===== src/rtl/cnn_ctrl_pkg.sv =====
// Shared definitions for the CNN array controllers: state encoding and
// default geometry of the systolic array.
package cnn_ctrl_pkg;

    localparam int ARRAY_SIZE_DEF = 9;
    localparam int DIM_WIDTH_DEF  = 16;
    localparam int ADDR_WIDTH_DEF = 14;

    typedef enum logic [2:0] {
        ST_IDLE    = 3'd0,
        ST_CHECK   = 3'd1,
        ST_ARM     = 3'd2,
        ST_FILL    = 3'd3,
        ST_LAUNCH  = 3'd4,
        ST_COMPUTE = 3'd5,
        ST_FINISH  = 3'd6
    } state_e;

endpackage


===== src/rtl/conv_fill_scheduler_if.sv =====
// Handshake and configuration bundle between the layer controller, the
// fill scheduler, input_data_rom and the systolic array.
interface conv_fill_scheduler_if #(
    parameter int DIM_WIDTH  = 16,
    parameter int ADDR_WIDTH = 14,
    parameter int ARRAY_SIZE = 9
);
    // layer controller side
    logic                  start;
    logic [ADDR_WIDTH-1:0] base_address;
    logic [DIM_WIDTH-1:0]  image_height;
    logic [DIM_WIDTH-1:0]  image_width;
    logic [DIM_WIDTH-1:0]  weight_size;
    logic                  busy;
    logic                  done;
    logic                  cfg_error;
    // ROM side
    logic [ADDR_WIDTH-1:0] rom_initial_address;
    logic [DIM_WIDTH-1:0]  rom_offset;
    logic [DIM_WIDTH-1:0]  rom_weight_size;
    logic [DIM_WIDTH-1:0]  rom_image_height;
    logic [DIM_WIDTH-1:0]  rom_image_width;
    logic [ARRAY_SIZE-1:0] rom_write_enable_in;
    logic                  rom_enable;
    logic                  rom_reset;
    logic                  rom_completed;
    // array side
    logic                  array_start;
    logic [ARRAY_SIZE-1:0] active_lanes;
    logic                  array_done;

    modport master (
        input  start, base_address, image_height, image_width, weight_size,
               rom_completed, array_done,
        output busy, done, cfg_error, rom_initial_address, rom_offset,
               rom_weight_size, rom_image_height, rom_image_width,
               rom_write_enable_in, rom_enable, rom_reset, array_start,
               active_lanes
    );

    modport slave (
        output start, base_address, image_height, image_width, weight_size,
               rom_completed, array_done,
        input  busy, done, cfg_error, rom_initial_address, rom_offset,
               rom_weight_size, rom_image_height, rom_image_width,
               rom_write_enable_in, rom_enable, rom_reset, array_start,
               active_lanes
    );

endinterface


===== src/rtl/raster_addr_gen.sv =====
// Raster walker over the output pixels: tracks row/col and the ROM address
// of the top-left input pixel of the current K x K window.
module raster_addr_gen #(
    parameter int DIM_WIDTH  = 16,
    parameter int ADDR_WIDTH = 14
) (
    input  logic                  clk,
    input  logic                  reset,
    input  logic                  init,
    input  logic                  adv,
    input  logic [ADDR_WIDTH-1:0] base,
    input  logic [DIM_WIDTH-1:0]  height,
    input  logic [DIM_WIDTH-1:0]  width,
    input  logic [DIM_WIDTH-1:0]  ksize,
    output logic [ADDR_WIDTH-1:0] addr,
    output logic                  last
);
    logic [DIM_WIDTH-1:0]  row_q, row_d, col_q, col_d, oh_q, oh_d, ow_q, ow_d;
    logic [ADDR_WIDTH-1:0] addr_q, addr_d;

    assign addr = addr_q;
    assign last = (row_q == oh_q - DIM_WIDTH'(1)) && (col_q == ow_q - DIM_WIDTH'(1));

    // Load on init, otherwise step one output pixel; the row wrap skips the
    // K-1 input columns that no window starts in. Address adds wrap.
    always_comb begin
        row_d  = row_q;
        col_d  = col_q;
        oh_d   = oh_q;
        ow_d   = ow_q;
        addr_d = addr_q;
        if (init) begin
            oh_d   = height - ksize + DIM_WIDTH'(1);
            ow_d   = width - ksize + DIM_WIDTH'(1);
            row_d  = '0;
            col_d  = '0;
            addr_d = base;
        end else if (adv) begin
            if (col_q == ow_q - DIM_WIDTH'(1)) begin
                col_d  = '0;
                row_d  = row_q + DIM_WIDTH'(1);
                addr_d = addr_q + ADDR_WIDTH'(ksize);
            end else begin
                col_d  = col_q + DIM_WIDTH'(1);
                addr_d = addr_q + ADDR_WIDTH'(1);
            end
        end
    end

    // Position registers
    always_ff @(posedge clk or negedge reset) begin
        if (!reset) begin
            row_q  <= '0;
            col_q  <= '0;
            oh_q   <= '0;
            ow_q   <= '0;
            addr_q <= '0;
        end else begin
            row_q  <= row_d;
            col_q  <= col_d;
            oh_q   <= oh_d;
            ow_q   <= ow_d;
            addr_q <= addr_d;
        end
    end

endmodule


===== src/rtl/conv_fill_scheduler.sv =====
// Convolution input-path sequencer: fills one ROM lane per output pixel and
// launches the systolic array on each group of up to ARRAY_SIZE lanes.
module conv_fill_scheduler
    import cnn_ctrl_pkg::*;
#(
    parameter int DIM_WIDTH  = DIM_WIDTH_DEF,
    parameter int ADDR_WIDTH = ADDR_WIDTH_DEF,
    parameter int ARRAY_SIZE = ARRAY_SIZE_DEF
) (
    input  logic                  clk,
    input  logic                  reset,
    conv_fill_scheduler_if.master bus
);
    localparam int LANE_W = (ARRAY_SIZE > 1) ? $clog2(ARRAY_SIZE) : 1;

    state_e                state_q, state_d;
    logic [LANE_W-1:0]     lane_q, lane_d;
    logic [DIM_WIDTH-1:0]  k_q, k_d, h_q, h_d, w_q, w_d;
    logic [ADDR_WIDTH-1:0] base_q, base_d;
    logic [ARRAY_SIZE-1:0] active_q, active_d, we_q, we_d;
    logic                  filled_q, filled_d;   // final output pixel already filled
    logic                  rom_en_q, rom_en_d, rom_rst_q, rom_rst_d;
    logic                  arr_start_q, arr_start_d, busy_q, busy_d;
    logic                  done_q, done_d, cfg_err_q, cfg_err_d;
    logic                  ag_init, ag_adv, ag_last, cfg_bad;
    logic [ADDR_WIDTH-1:0] ag_addr;

    assign cfg_bad = (k_q == '0) || (k_q > h_q) || (k_q > w_q);

    raster_addr_gen #(
        .DIM_WIDTH (DIM_WIDTH),
        .ADDR_WIDTH(ADDR_WIDTH)
    ) u_addr (
        .clk   (clk),
        .reset (reset),
        .init  (ag_init),
        .adv   (ag_adv),
        .base  (base_q),
        .height(h_q),
        .width (w_q),
        .ksize (k_q),
        .addr  (ag_addr),
        .last  (ag_last)
    );

    assign bus.rom_initial_address = ag_addr;
    assign bus.rom_offset          = w_q;
    assign bus.rom_weight_size     = k_q;
    assign bus.rom_image_height    = h_q;
    assign bus.rom_image_width     = w_q;
    assign bus.rom_write_enable_in = we_q;
    assign bus.rom_enable          = rom_en_q;
    assign bus.rom_reset           = rom_rst_q;
    assign bus.array_start         = arr_start_q;
    assign bus.active_lanes        = active_q;
    assign bus.busy                = busy_q;
    assign bus.done                = done_q;
    assign bus.cfg_error           = cfg_err_q;

    // Next-state logic; outputs are decoded from the next state so they
    // leave the flops aligned with the state they belong to.
    always_comb begin
        state_d  = state_q;
        lane_d   = lane_q;
        k_d      = k_q;
        h_d      = h_q;
        w_d      = w_q;
        base_d   = base_q;
        active_d = active_q;
        filled_d = filled_q;
        cfg_err_d = cfg_err_q;
        ag_init  = 1'b0;
        ag_adv   = 1'b0;
        case (state_q)
            ST_IDLE: if (bus.start) begin
                k_d       = bus.weight_size;
                h_d       = bus.image_height;
                w_d       = bus.image_width;
                base_d    = bus.base_address;
                cfg_err_d = 1'b0;
                state_d   = ST_CHECK;
            end
            ST_CHECK: if (cfg_bad) begin
                cfg_err_d = 1'b1;
                state_d   = ST_FINISH;
            end else begin
                ag_init  = 1'b1;
                lane_d   = '0;
                active_d = '0;
                filled_d = 1'b0;
                state_d  = ST_ARM;
            end
            ST_ARM: state_d = ST_FILL;
            ST_FILL: if (bus.rom_completed) begin
                active_d[lane_q] = 1'b1;
                ag_adv           = 1'b1;
                if (ag_last) filled_d = 1'b1;
                if (ag_last || lane_q == LANE_W'(ARRAY_SIZE - 1)) begin
                    state_d = ST_LAUNCH;
                end else begin
                    lane_d  = lane_q + LANE_W'(1);
                    state_d = ST_ARM;
                end
            end
            ST_LAUNCH: state_d = ST_COMPUTE;
            ST_COMPUTE: if (bus.array_done) begin
                if (filled_q) begin
                    state_d = ST_FINISH;
                end else begin
                    lane_d   = '0;
                    active_d = '0;
                    state_d  = ST_ARM;
                end
            end
            ST_FINISH: state_d = ST_IDLE;
            default:   state_d = ST_IDLE;
        endcase
        we_d        = (state_d == ST_ARM || state_d == ST_FILL) ?
                      (ARRAY_SIZE'(1) << lane_d) : '0;
        rom_en_d    = (state_d == ST_FILL);
        rom_rst_d   = (state_d == ST_FILL);
        arr_start_d = (state_d == ST_LAUNCH);
        busy_d      = (state_d != ST_IDLE);
        done_d      = (state_d == ST_FINISH);
    end

    // FSM state, latched configuration and registered outputs
    always_ff @(posedge clk or negedge reset) begin
        if (!reset) begin
            state_q     <= ST_IDLE;
            lane_q      <= '0;
            k_q         <= '0;
            h_q         <= '0;
            w_q         <= '0;
            base_q      <= '0;
            active_q    <= '0;
            we_q        <= '0;
            filled_q    <= 1'b0;
            rom_en_q    <= 1'b0;
            rom_rst_q   <= 1'b0;
            arr_start_q <= 1'b0;
            busy_q      <= 1'b0;
            done_q      <= 1'b0;
            cfg_err_q   <= 1'b0;
        end else begin
            state_q     <= state_d;
            lane_q      <= lane_d;
            k_q         <= k_d;
            h_q         <= h_d;
            w_q         <= w_d;
            base_q      <= base_d;
            active_q    <= active_d;
            we_q        <= we_d;
            filled_q    <= filled_d;
            rom_en_q    <= rom_en_d;
            rom_rst_q   <= rom_rst_d;
            arr_start_q <= arr_start_d;
            busy_q      <= busy_d;
            done_q      <= done_d;
            cfg_err_q   <= cfg_err_d;
        end
    end

endmodule


===== src/flat_wrapper.sv =====
// flat-port wrapper written by rule: the top's interface ports become plain ports
module conv_fill_scheduler_flat import cnn_ctrl_pkg::*;
#(
    parameter int DIM_WIDTH  = DIM_WIDTH_DEF,
    parameter int ADDR_WIDTH = ADDR_WIDTH_DEF,
    parameter int ARRAY_SIZE = ARRAY_SIZE_DEF
)
  (clk, reset, bus_start, bus_base_address, bus_image_height, bus_image_width, bus_weight_size, bus_rom_completed, bus_array_done, bus_busy, bus_done, bus_cfg_error, bus_rom_initial_address, bus_rom_offset, bus_rom_weight_size, bus_rom_image_height, bus_rom_image_width, bus_rom_write_enable_in, bus_rom_enable, bus_rom_reset, bus_array_start, bus_active_lanes);
  conv_fill_scheduler_if #(.DIM_WIDTH(DIM_WIDTH), .ADDR_WIDTH(ADDR_WIDTH), .ARRAY_SIZE(ARRAY_SIZE)) bus_i ();
  input  logic clk;
  input  logic reset;
  input wire logic [$bits(bus_i.start)-1:0] bus_start;
  input wire logic [$bits(bus_i.base_address)-1:0] bus_base_address;
  input wire logic [$bits(bus_i.image_height)-1:0] bus_image_height;
  input wire logic [$bits(bus_i.image_width)-1:0] bus_image_width;
  input wire logic [$bits(bus_i.weight_size)-1:0] bus_weight_size;
  input wire logic [$bits(bus_i.rom_completed)-1:0] bus_rom_completed;
  input wire logic [$bits(bus_i.array_done)-1:0] bus_array_done;
  output wire logic [$bits(bus_i.busy)-1:0] bus_busy;
  output wire logic [$bits(bus_i.done)-1:0] bus_done;
  output wire logic [$bits(bus_i.cfg_error)-1:0] bus_cfg_error;
  output wire logic [$bits(bus_i.rom_initial_address)-1:0] bus_rom_initial_address;
  output wire logic [$bits(bus_i.rom_offset)-1:0] bus_rom_offset;
  output wire logic [$bits(bus_i.rom_weight_size)-1:0] bus_rom_weight_size;
  output wire logic [$bits(bus_i.rom_image_height)-1:0] bus_rom_image_height;
  output wire logic [$bits(bus_i.rom_image_width)-1:0] bus_rom_image_width;
  output wire logic [$bits(bus_i.rom_write_enable_in)-1:0] bus_rom_write_enable_in;
  output wire logic [$bits(bus_i.rom_enable)-1:0] bus_rom_enable;
  output wire logic [$bits(bus_i.rom_reset)-1:0] bus_rom_reset;
  output wire logic [$bits(bus_i.array_start)-1:0] bus_array_start;
  output wire logic [$bits(bus_i.active_lanes)-1:0] bus_active_lanes;
  assign bus_i.start = bus_start;
  assign bus_i.base_address = bus_base_address;
  assign bus_i.image_height = bus_image_height;
  assign bus_i.image_width = bus_image_width;
  assign bus_i.weight_size = bus_weight_size;
  assign bus_i.rom_completed = bus_rom_completed;
  assign bus_i.array_done = bus_array_done;
  assign bus_busy = bus_i.busy;
  assign bus_done = bus_i.done;
  assign bus_cfg_error = bus_i.cfg_error;
  assign bus_rom_initial_address = bus_i.rom_initial_address;
  assign bus_rom_offset = bus_i.rom_offset;
  assign bus_rom_weight_size = bus_i.rom_weight_size;
  assign bus_rom_image_height = bus_i.rom_image_height;
  assign bus_rom_image_width = bus_i.rom_image_width;
  assign bus_rom_write_enable_in = bus_i.rom_write_enable_in;
  assign bus_rom_enable = bus_i.rom_enable;
  assign bus_rom_reset = bus_i.rom_reset;
  assign bus_array_start = bus_i.array_start;
  assign bus_active_lanes = bus_i.active_lanes;
  conv_fill_scheduler #(.DIM_WIDTH(DIM_WIDTH), .ADDR_WIDTH(ADDR_WIDTH), .ARRAY_SIZE(ARRAY_SIZE)) u_core (.clk(clk), .reset(reset), .bus(bus_i));
endmodule

===== config.mk =====
export PLATFORM = asap7
export DESIGN_NAME = conv_fill_scheduler_flat
export DESIGN_NICKNAME = d
export VERILOG_FILES = /design/src/rtl/cnn_ctrl_pkg.sv /design/src/rtl/conv_fill_scheduler_if.sv /design/src/rtl/raster_addr_gen.sv /design/src/rtl/conv_fill_scheduler.sv /design/src/flat_wrapper.sv
export SDC_FILE = /design/constraint.sdc
export NUM_CORES = 1
export LEC_CHECK = 0
export ABC_AREA = 1
export BUFFER_PORTS_ARGS = -buffer_cell BUFx3_ASAP7_75t_R
export CAP_MARGIN = 20
export CORE_ASPECT_RATIO = 1.25
export CORE_MARGIN = 0.75
export CORE_UTILIZATION = 45
export CORNER = TC
export DETAILED_ROUTE_END_ITERATION = 7
export MAX_ROUTING_LAYER = M5
export PLACE_DENSITY = 0.66
export SKIP_CTS_REPAIR_TIMING = 1
export SLEW_MARGIN = 40
export SYNTH_ARGS = -nofsm -noshare
export SYNTH_HDL_FRONTEND = slang
export SYNTH_HIERARCHICAL = 1
export SYNTH_MINIMUM_KEEP_SIZE = 0
export SYNTH_SLANG_ARGS = --single-unit

===== constraint.sdc =====
# times in ps, capacitances in fF
create_clock -name clk -period 640 [get_ports clk]
set_clock_uncertainty 10 [all_clocks]
set_input_delay 128 -clock clk [delete_from_list [all_inputs] [get_ports clk]]
set_output_delay 128 -clock clk [all_outputs]
set_load 0.5 [all_outputs]

==> results of run 1 <==
## kinds of logic (layout without fill, tap and decap cells)
group	count (synthesis)	after routing
adder cells (fa/ha/maj)	11	11
buffers and inverters	319	495
flip-flops	171	171
AND/OR/NAND/NOR	588	588
XOR/XNOR	147	147
other	2	171
AO/OA/AOI/OAI	331	331
## state kept, by name, indices dropped and copies added (netlist names), 3 cells and up
register and flops:
u_core/bus.active_lanes 9, u_core/base_q 14, u_core/bus.rom_image_width 16, u_core/lane_q 4
u_core/bus.rom_weight_size 16, u_core/bus.rom_write_enable_in 9, u_core/bus.rom_image_height 16, u_core/u_addr/oh_q 16
u_core/u_addr/row_q 16, u_core/u_addr/ow_q 16, u_core/u_addr/addr 14, u_core/u_addr/col_q 16
u_core/state_q 3
## final cells by class
class                           count  share of cell area
Multi-Input combinational cell   1077              0.5056
Clock inverter                     11            0.006902
Clock buffer                       20             0.02512
Inverter                          243             0.04676
Sequential cell                   171              0.2764
Tie cell                          171             0.03190
Tap cell                          174             0.02164
Timing Repair Buffer              221             0.08568
## worst max-delay path: cells and delay by family (launching register included)
kind            cells  cell delay [ps]
simple gates       23              485
xor+xnor            1               34
compound gates      1               25
flops               1               60
## layout by cell type, fill, tap and decap left out, drive strengths merged, types with 16 or more instances in the layout
cell type,netlist,routed
OAI21,74,74
AND2,48,48
BUF,76,241
TIEHI,2,171
NOR2,222,222
AND3,41,41
AOI21,72,72
AO21,128,128
XNOR2,46,46
NOR3,16,16
XOR2,101,101
OR3,40,40
NAND2,174,174
DFFASRHQN,171,171
INV,243,251
NAND3,17,17
## per-stage QoR
stage	utilization	power, mW	cell area, µm²
after global placement	0.5081	2.645	224.9
after CTS	0.5256	3.015	232.7
after floorplan	-	2.351	208.1
final	0.5297	3.015	234.5
after detailed placement	0.5086	2.663	225.2
after global routing	0.5297	3.135	234.5
## path summary, 6_finish.rpt
check / from / endpoint / slack [ps]
setup / recovery: u_core/u_addr/oh_q[2]$_DFFE_PN0P_ / u_core/bus.rom_write_enable_in[6]$_DFF_PN0_ / 10
hold / removal: reset / u_core/u_addr/row_q[0]$_DFFE_PN0P_ / 38
setup reg to reg: u_core/u_addr/oh_q[2]$_DFFE_PN0P_ / u_core/bus.rom_write_enable_in[6]$_DFF_PN0_ / 10
hold reg to reg: u_core/bus.cfg_error$_DFFE_PN0P_ / u_core/bus.cfg_error$_DFFE_PN0P_ / 48
max in group asynchronous: reset / u_core/u_addr/addr[2]$_DFFE_PN0P_ / 406
min in group clk: u_core/bus.cfg_error$_DFFE_PN0P_ / u_core/bus.cfg_error$_DFFE_PN0P_ / 48
## routing by layer
| layer | vias up | global-route usage | share of wire |
|---|---|---|---|
| M1 | 5402 | - | - |
| M2 | 7867 | 0.2434 | 0.39 |
| M3 | 617 | 0.2286 | 0.53 |
| M4 | 109 | 0.01827 | 0.058 |
| M5 | 0 | 0.02377 | 0.021 |
| M6 | 0 | - | 0 |
| M7 | - | - | 0 |
## power breakdown
group          switching [mW]  internal [mW]  total, mW
Clock                   0.146          0.203      0.349
Sequential              0.166          0.452      0.618
Combinational            1.07          0.977       2.05
Total                    1.38           1.63       3.01
==> metrics, run 1 <==
CP Data Arrival Time 691 ps; #FFs+latches synth 171; Commonest cells post-synth INVx1 (221), NOR2x1 (213), DFFASRHQNx1 (171); fraction of synthesized cell area in xor and xnor cells 0.1184; TritonCTS buffer count 17; simple-gate area share of the yosys netlist 0.2841; I/O Pins 169; register area share after synthesis 0.3230; via count 14000; syn_area_per_cell 0.1279 µm²; Async SR Flop Fraction 1.000; Sequential Area 64.82 µm²; Final setup viols 0; fillers 2423; Slew @ Worst Pin 153.9 ps; clock input transition at the sequential cells of the worst setup and hold paths 14 ps; core area 442.7 µm²; Sinks on Clock Net 171; ANT cells 0; Leak Pwr 168.8 nW; final setup TNS 0 ps; Synth area leaders DFFASRHQNx1 (32%), NOR2x1 (9.3%), XOR2x2 (7.8%); H-Tree Depth 4; gr usage total 0.1381; Synth area leader DFFASRHQNx1; first-pass GRT wire length about 6.9 mm; Req. time, crit path 701 ps; M2 WL 1.729 mm; Final WS setup 10.37 ps; CTS tree built; # DRC 0; CP peak stage delay 60 ps; DIE AREA 512.0 µm²; ratio of cells with drive above 1 in the final layout 0.2774; VDD IR max 4239 µV; top-count cell post-synth INVx1; Hold Crit Class input pin to asynchronous set/reset pin; DRT Pass-1 Iters 4; Place WS ~8.6 ps; Final min period about 630 ps; Starting Density 0.4534; WL M3 2.345 mm; max_cap viols 0; Post-DRT Antenna Nets 0; Final Non-Filler Cells 2088; row count 87; share of the synthesized area in the top cell type 0.3230; 1st-iter DRT viols approximately 280; WL/cell roughly 2.1 µm; drt via density 6.703; post-synthesis compound-gate area fraction 0.1766; Cell Area, Synth 200.7 µm²; Setup CP Type flip-flop to flip-flop; RSZ-0062 raised after global routing yes; Synth warnings 34; placed cell count between 2000 and 2500; Unique masters post-synth 43; Adder-Cell Fraction of Synth Area 0.01010; Fmax achieved 1588 MHz; worst skew pair latency 81 ps; status finished clean; largest net degree at the start of global routing 69; WHS roughly 38 ps; Setup crit start kind flip-flop; Die Ht 25.11 µm; dpl hpwl 3.551 mm; port bufs 168; Final Wtd Congestion 0.6495; clk root buf BUFx8; Most common cell on crit path NOR2x1; worst r2r path cells 25; Total Wirelength 4.431 mm; Tcrit/Tclk final 0.9838; CTS Buffer Depth 2; Max-Slew Margin vs Limit 0.5191; vias in the first global route approximately 13000; Pwr Density 12860 nW/µm²; M4 WL post-DR between 200 and 300 µm; Nets 1977; critical path peak fanout 4; multi-input logic area 118.6 µm²; largest family of logic cells by synthesized area simple AND/OR/NAND/NOR gates; CP endpoint kind flip-flop; Post-Syn Instances 1569; Worst path slowest cell DFFASRHQNx1; total grt overflow 0; final hold viol count 0; die width 20.39 µm; Synth Flop Type DFFASRHQNx1; Area Growth Syn to Fin 16.83%; fin. max-slew vios 0
(Power assumes the default switching activity.)
==> inputs of run 2 (changes only) <==
Settings changed: ABC_AREA 1 to unset.
Clock period 640 ps to 700 ps, I/O delays scaled along.
==> run 2 against run 1 <==
  * Sequential share of layout area is 1.1 points higher
  * Routed wire length decreased by 0.70%
  * Worst hold slack improved by 10 ps
  * Synthesized cell count is 8.3% lower
  * Count of clock-buffer cells in the layout shrank 2
  * Register-to-register slack improved by 9.8 ps
  * Setup slack improved by 9.8 ps
  * Non-clock buffer count is 18 lower
  * Die area is 3.7% lower
  * Combinational power down 17%
  * First-iteration DRC count grew 11%
  * Clock power down 5.7%
==> metrics, run 2 <==
Cell Area, Synth 192.7 µm² (was 200.7 µm²); reg2reg setup slack 20 ps (was 10 ps); M2 WL 1.662 mm (was 1.729 mm); fraction of synthesized cell area in xor and xnor cells 0.1460 (was 0.1184); #FFs+latches synth 171 (unchanged); row count 85 (was 87); max_cap viols 0 (unchanged); Final Wtd Congestion 0.6518 (was 0.6495); commonest non-fill, non-tap cell in the layout BUFx3 (was INVx1); M4 GRT Util 0.02163 (was 0.01827); total grt overflow 0 (unchanged); GRT busiest layer M3 (was M2); RSZ-0062 raised after global routing no (was yes); H-Tree Depth 4 (unchanged); Max-Slew Margin vs Limit 0.4630 (was 0.5191); TritonCTS buffer count 17 (unchanged); syn_area_per_cell 0.1339 µm² (was 0.1279 µm²); top-count cell post-synth DFFASRHQNx1 (was INVx1); CP endpoint kind flip-flop (unchanged); ANT cells 0 (unchanged); register area share after synthesis 0.3364 (was 0.3230); CTS Buffer Depth 2 (unchanged); Pwr Density 11390 nW/µm² (was 12860 nW/µm²); Area Growth Syn to Fin 17.12% (was 16.83%); worst skew pair latency 83 ps (was 81 ps); Setup crit start kind flip-flop (unchanged); Hold Crit Class input pin to asynchronous set/reset pin (unchanged); Nets 1822 (was 1977); final hold viol count 0 (unchanged); fillers 2243 (was 2423); Place WS 12.48 ps (was 8.614 ps); Final min period 679.8 ps (was 629.6 ps); Total Wirelength 4.400 mm (was 4.431 mm); simple-gate area share of the yosys netlist 0.2299 (was 0.2841); via count 13910 (was 14000); Post-DRT Antenna Nets 0 (unchanged); status finished clean (unchanged); Synth area leader DFFASRHQNx1 (unchanged); CP Data Arrival Time 740 ps (was 691 ps); Synth area leaders DFFASRHQNx1 (34%), XNOR2x2 (11%), AND2x2 (6.4%) (was DFFASRHQNx1 (32%), NOR2x1 (9.3%), XOR2x2 (7.8%)); Synth warnings 34 (unchanged); global-route M2 utilization 0.2358 (was 0.2434); drt via density 7.209 (was 6.703); Tot Pwr 2.570 mW (was 3.015 mW); Setup CP Type flip-flop to flip-flop (unchanged); Post-Syn Instances 1439 (was 1569); Final WS setup 20.17 ps (was 10.37 ps); DIE AREA 492.9 µm² (was 512.0 µm²); CTS tree built (unchanged); Adder-Cell Fraction of Synth Area 0.02618 (was 0.01010); core area 423.8 µm² (was 442.7 µm²); largest family of logic cells by synthesized area simple AND/OR/NAND/NOR gates (unchanged); port bufs 168 (unchanged); final setup TNS 0 ps (unchanged); multi-input logic area 113.6 µm² (was 118.6 µm²); Starting Density 0.4547 (was 0.4534); share of the synthesized area in the top cell type 0.3364 (was 0.3230); Unique masters post-synth 48 (was 43); Sequential Area 64.82 µm² (unchanged); DRT Pass-1 Iters 4 (unchanged); placed cell count 1894 (was 2045); Final Non-Filler Cells 1930 (was 2088); clk root buf BUFx8 (unchanged); Die Ht 24.64 µm (was 25.11 µm); Req. time, crit path 760 ps (was 701 ps); WL/cell 2.280 µm (was 2.122 µm); I/O Pins 169 (unchanged); fin. max-slew vios 0 (unchanged); critical path peak fanout 5 (was 4); Final setup viols 0 (unchanged); Leak Pwr 174.2 nW (was 168.8 nW); Sinks on Clock Net 171 (unchanged); M4 WL post-DR 280 µm (was 259 µm); VDD IR max 3465 µV (was 4239 µV); GRT M3 Usage 0.2391 (was 0.2286); # DRC 0 (unchanged); most frequent cells in the layout BUFx3 (195), DFFASRHQNx1 (171), TIEHIx1 (171) (was INVx1 (221), BUFx3 (213), NOR2x1 (212)); ratio of cells with drive above 1 in the final layout 0.4188 (was 0.2774); 1st-iter DRT viols 306 (was 275); Fmax achieved 1471 MHz (was 1588 MHz); clock input transition at the sequential cells of the worst setup and hold paths 17 ps (was 14 ps); post-synthesis compound-gate area fraction 0.1873 (was 0.1766); gr usage total 0.1400 (was 0.1381); Tcrit/Tclk final 0.9712 (was 0.9838); largest net degree at the start of global routing 110 (was 69); first-pass GRT wire length 6.769 mm (was 6.854 mm); dpl hpwl 3.426 mm (was 3.551 mm); Synth Flop Type DFFASRHQNx1 (unchanged); Commonest cells post-synth DFFASRHQNx1 (171), INVx1 (164), AND2x2 (141) (was INVx1 (221), NOR2x1 (213), DFFASRHQNx1 (171)); vias in the first global route 12850 (was 13240); die width 20.01 µm (was 20.39 µm); Slew @ Worst Pin 171.9 ps (was 153.9 ps); WL M3 2.364 mm (was 2.345 mm); Async SR Flop Fraction 1.000 (unchanged)
-- run 2: changes by cell type after synthesis, sizes merged, moves of 24 or more --
cell   before  now
AND2       48  141
AND3       41   68
AND5        0   24
AOI21      72   12
INV       243  175
NAND2     174   76
NOR2      222   37
OA21       15   68
OAI21      74   21
XNOR2      46  132
XOR2      101   43
-- run 2: cell families (layout without fill, tap and decap cells) --
logic type	after synthesis	after routing
flip-flops	171	171
other	2	171
XOR/XNOR	175	175
AND/OR/NAND/NOR	467	467
adder cells (fa/ha/maj)	34	34
AO/OA/AOI/OAI	332	332
buffers and inverters	258	410
-- run 2: worst max-delay path, cell delays in order, from the launching register on --
cell	delay (ps)
DFFASRHQNx1	61
INVx1	21
XOR2x2	32
AND3x1	21
FAx1	21
INVx1	17
FAx1	34
INVx1	31
FAx1	29
INVx1	26
OA211x2	39
OA21x2	27
AO221x1	35
AND2x2	27
MAJx2	28
AO221x1	36
OA31x2	31
OR3x1	30
OA211x2	33
AOI211x1	17
XNOR2x2	37
OA21x2	23
-- run 2: through the flow --
stage	hold WS, ps	utilization	area [µm²]
global placement	51.67	0.5102	216.2
floorplan	45.75	-	200.1
detailed placement	50.87	0.5108	216.5
finish	47.76	0.5325	225.7
CTS	51.04	0.5303	224.8
global route	44.85	0.5325	225.7
-- run 2: per-layer routing --
layer / vias up / part of all wire
M3: 659 / 0.54
M6: 0 / 0
M1: 5253 / -
M2: 7897 / 0.38
M5: 0 / 0.021
M4: 105 / 0.064
M7: - / 0
-- run 2: power by group --
group          switching (mW)  internal (mW)  leakage (nW)
Sequential              0.125          0.404          27.9
Clock                   0.147          0.183          11.0
Combinational           0.786          0.926           135
Total                    1.06           1.51           174
-- run 2: worst paths after layout --
path | from | end | cells after the start
worst min-delay path | reset | u_core/bus.rom_image_width[9]$_DFFE_PN0P_ | 1
max in group asynchronous | reset | u_core/bus.active_lanes[5]$_DFFE_PN0P_ | 2
min in group clk | u_core/bus.cfg_error$_DFFE_PN0P_ | u_core/bus.cfg_error$_DFFE_PN0P_ | 1
worst max register to register | u_core/bus.rom_weight_size[1]$_DFFE_PN0P_ | u_core/u_addr/ow_q[15]$_DFFE_PN0P_ | 21
worst max-delay path | u_core/bus.rom_weight_size[1]$_DFFE_PN0P_ | u_core/u_addr/ow_q[15]$_DFFE_PN0P_ | 21
worst min register to register | u_core/bus.cfg_error$_DFFE_PN0P_ | u_core/bus.cfg_error$_DFFE_PN0P_ | 1
-- run 2: cell type report --
type                       instances  share of cell area
clock inverter                    14             0.01214
clock buffer                      18             0.02442
timing repair buffer             203             0.08282
tap                              170             0.02196
inverter                         175             0.03501
sequential                       171              0.2872
multi-input combinational       1008              0.5033
tie                              171             0.03314
==> inputs of run 3 (changes only) <==
Settings changed: CORE_ASPECT_RATIO 1.25 to 0.7, HOLD_SLACK_MARGIN set to 2.0.
==> run 3 against run 2 <==
  * Worst hold slack improved by 0.28 ps
  * Power barely moved
  * Via count rose by 2.9%
  * Sequential share of layout area barely moved
  * Largest power group unchanged
==> metrics, run 3 (synthesis gave the netlist of run 2 again) <==
first-pass GRT wire length 6.847 mm (was 6.769 mm); fillers 2176 (was 2243); Int Pwr 1.528 mW (was 1.513 mW); CTS Buffer Depth 2 (unchanged); final setup TNS 0 ps (unchanged); CTS tree built (unchanged); drt via density 7.573 (was 7.209); I/O Pins 169 (unchanged); Final Non-Filler Cells 1890 (was 1930); Top Metal Used M5 (unchanged); Die Ht 18.81 µm (was 24.64 µm); Starting Density 0.4591 (was 0.4547); Most common cell on crit path INVx1 (unchanged); ANT cells 0 (unchanged); via count 14310 (was 13910); placed cell count 1851 (was 1894); CP endpoint kind flip-flop (unchanged); Slew @ Worst Pin 150.6 ps (was 171.9 ps); Sinks on Clock Net 171 (unchanged); most frequent cells in the layout BUFx3 (196), DFFASRHQNx1 (171), TIEHIx1 (171) (was BUFx3 (195), DFFASRHQNx1 (171), TIEHIx1 (171)); M4 WL post-DR 398 µm (was 280 µm); VDD IR max 4502 µV (was 3465 µV); largest net degree at the start of global routing 93 (was 110); worst skew pair latency 82 ps (was 83 ps); Leak Pwr 176.4 nW (was 174.2 nW); Final setup viols 0 (unchanged); DIE AREA 493.5 µm² (was 492.9 µm²); port bufs 168 (unchanged); Combinational Power Share 0.664 (was 0.666); Setup CP Type flip-flop to flip-flop (unchanged); die width 26.23 µm (was 20.01 µm); CP peak stage delay 65 ps (was 61 ps); ratio of cells with drive above 1 in the final layout 0.4206 (was 0.4188); dpl hpwl 3.526 mm (was 3.426 mm); # DRC 0 (unchanged); core area 419.8 µm² (was 423.8 µm²); TritonCTS buffer count 17 (unchanged); Hold Crit Class input pin to asynchronous set/reset pin (unchanged); Post-DRT Antenna Nets 0 (unchanged); row count 63 (was 85); Sequential Power Share 0.208 (was 0.206); commonest non-fill, non-tap cell in the layout BUFx3 (unchanged); critical path peak fanout 5 (unchanged); M2 WL 1.940 mm (was 1.662 mm); CP Data Arrival Time 737 ps (was 740 ps); WL/cell 2.393 µm (was 2.280 µm); Setup crit start kind flip-flop (unchanged); DRT Pass-1 Iters 4 (unchanged); Fmax achieved 1478 MHz (was 1471 MHz); clock input transition at the sequential cells of the worst setup and hold paths 16 ps (was 17 ps); Tcrit/Tclk final 0.9667 (was 0.9712); gr usage total 0.1410 (was 0.1400); Area Growth Syn to Fin 17.08% (was 17.12%); Nets 1826 (was 1822); reg2reg setup slack 23 ps (was 20 ps); RSZ-0062 raised after global routing no (unchanged); status finished clean (unchanged); Sw Share 0.4056 (was 0.4114); Worst path slowest cell DFFASRHQNx1 (unchanged); fin. max-slew vios 0 (unchanged); WL M3 2.088 mm (was 2.364 mm); 1st-iter DRT viols 276 (was 306); reg2reg start u_core/bus.rom_weight_size[1]$_DFFE_PN0P_ (unchanged); clk root buf BUFx8 (unchanged); Final min period 676.7 ps (was 679.8 ps); vias in the first global route 12500 (was 12850); worst r2r path cells 21 (unchanged); R2R Path End u_core/u_addr/ow_q[15]$_DFFE_PN0P_ (unchanged); CP cell instances INVx2 -> INVx1 -> OR2x2 -> FAx1 -> INVx1 -> FAx1 -> INVx1 -> FAx1 -> INVx1 -> OA211x2 -> OA21x2 -> AO221x1 -> AND2x2 -> MAJx2 -> AO221x1 -> OA31x2 -> OR3x1 -> OA211x2 -> AOI211x1 -> XNOR2x2 -> OA21x2 (was INVx1 -> XOR2x2 -> AND3x1 -> FAx1 -> INVx1 -> FAx1 -> INVx1 -> FAx1 -> INVx1 -> OA211x2 -> OA21x2 -> AO221x1 -> AND2x2 -> MAJx2 -> AO221x1 -> OA31x2 -> OR3x1 -> OA211x2 -> AOI211x1 -> XNOR2x2 -> OA21x2); Final Wtd Congestion 0.6439 (was 0.6518); Clock power frac 0.128 (about the same); sw power 1.043 mW (was 1.057 mW); Req. time, crit path 761 ps (was 760 ps); final hold viol count 0 (unchanged); max_cap viols 0 (unchanged); Max-Slew Margin vs Limit 0.5293 (was 0.4630); Pwr Density 11390 nW/µm² (about the same); H-Tree Depth 4 (unchanged); Total Wirelength 4.523 mm (was 4.400 mm); total grt overflow 0 (unchanged)
==> run 3: changes by cell type in the layout (fill, tap and decap cells not counted), moves of 2 or more <==
| cell | delta |
|---|---|
| BUFx8 | +2 |
| INVx3 | +2 |
| INVx4 | -2 |
| INVx8 | -4 |
==> run 3: layout make-up <==
class / count / area, µm² / share of cell area
multi-input cells: 1008 / 113.6 / 0.5035
flip-flops and latches: 171 / 64.82 / 0.2873
repair buffers: 207 / 19.83 / 0.08789
inverters: 175 / 7.917 / 0.03509
tie cells: 171 / 7.480 / 0.03315
clock buffers: 21 / 6.065 / 0.02688
well taps: 126 / 3.674 / 0.01629
clock inverters: 11 / 2.231 / 0.009888
==> run 3: critical path, delay by kind of cell, from the launching register on <==
family	cells	cell delay [ps]
buffers and inverters	5	117
XOR/XNOR	1	37
adder cells (fa/ha/maj)	4	110
flip-flops	1	65
AO/OA/AOI/OAI	8	238
AND/OR/NAND/NOR	3	87
==> run 3: worst max-delay path by stage <==
stage | startpoint | endpoint | cells past startpoint
floorplan | u_core/bus.rom_weight_size[1]$_DFFE_PN0P_ | u_core/u_addr/ow_q[15]$_DFFE_PN0P_ | 21
global placement | u_core/bus.rom_image_width[1]$_DFFE_PN0P_ | u_core/u_addr/ow_q[15]$_DFFE_PN0P_ | 21
detailed placement | u_core/bus.rom_image_width[1]$_DFFE_PN0P_ | u_core/u_addr/ow_q[15]$_DFFE_PN0P_ | 21
CTS | u_core/bus.rom_image_width[1]$_DFFE_PN0P_ | u_core/u_addr/ow_q[15]$_DFFE_PN0P_ | 21
global route | u_core/bus.rom_weight_size[1]$_DFFE_PN0P_ | u_core/u_addr/ow_q[15]$_DFFE_PN0P_ | 21
finish | u_core/bus.rom_weight_size[1]$_DFFE_PN0P_ | u_core/u_addr/ow_q[15]$_DFFE_PN0P_ | 21
==> run 3: routing by layer <==
metal  track usage  vias to the layer above
M6               -                        0
M1               -                     5261
M7               -                        -
M3          0.2056                      892
M5         0.01996                        0
M2          0.2824                     8040
M4         0.02252                      120
==> run 3: stage by stage <==
step	power [mW]	hold slack [ps]	setup WS [ps]	utilization	instance area [µm²]
final	2.570	48.04	23.33	0.5375	225.6
after global routing	2.657	44.01	5.493	0.5375	225.6
after CTS	2.554	46.82	9.223	0.5333	223.9
after detailed placement	2.222	49.46	15.11	0.5135	215.6
after global placement	2.197	50.04	25.30	0.5112	214.6
after floorplan	1.946	45.75	17.56	-	200.1
==> run 3: power groups by stage <==
stage               clock (mW)  combinational, mW  sequential [mW]
CTS                      0.333               1.69            0.534
floorplan                    0               1.44            0.508
detailed placement           0               1.68            0.539
global placement             0               1.66            0.537
global route             0.341               1.77            0.543
finish                   0.330               1.71            0.535
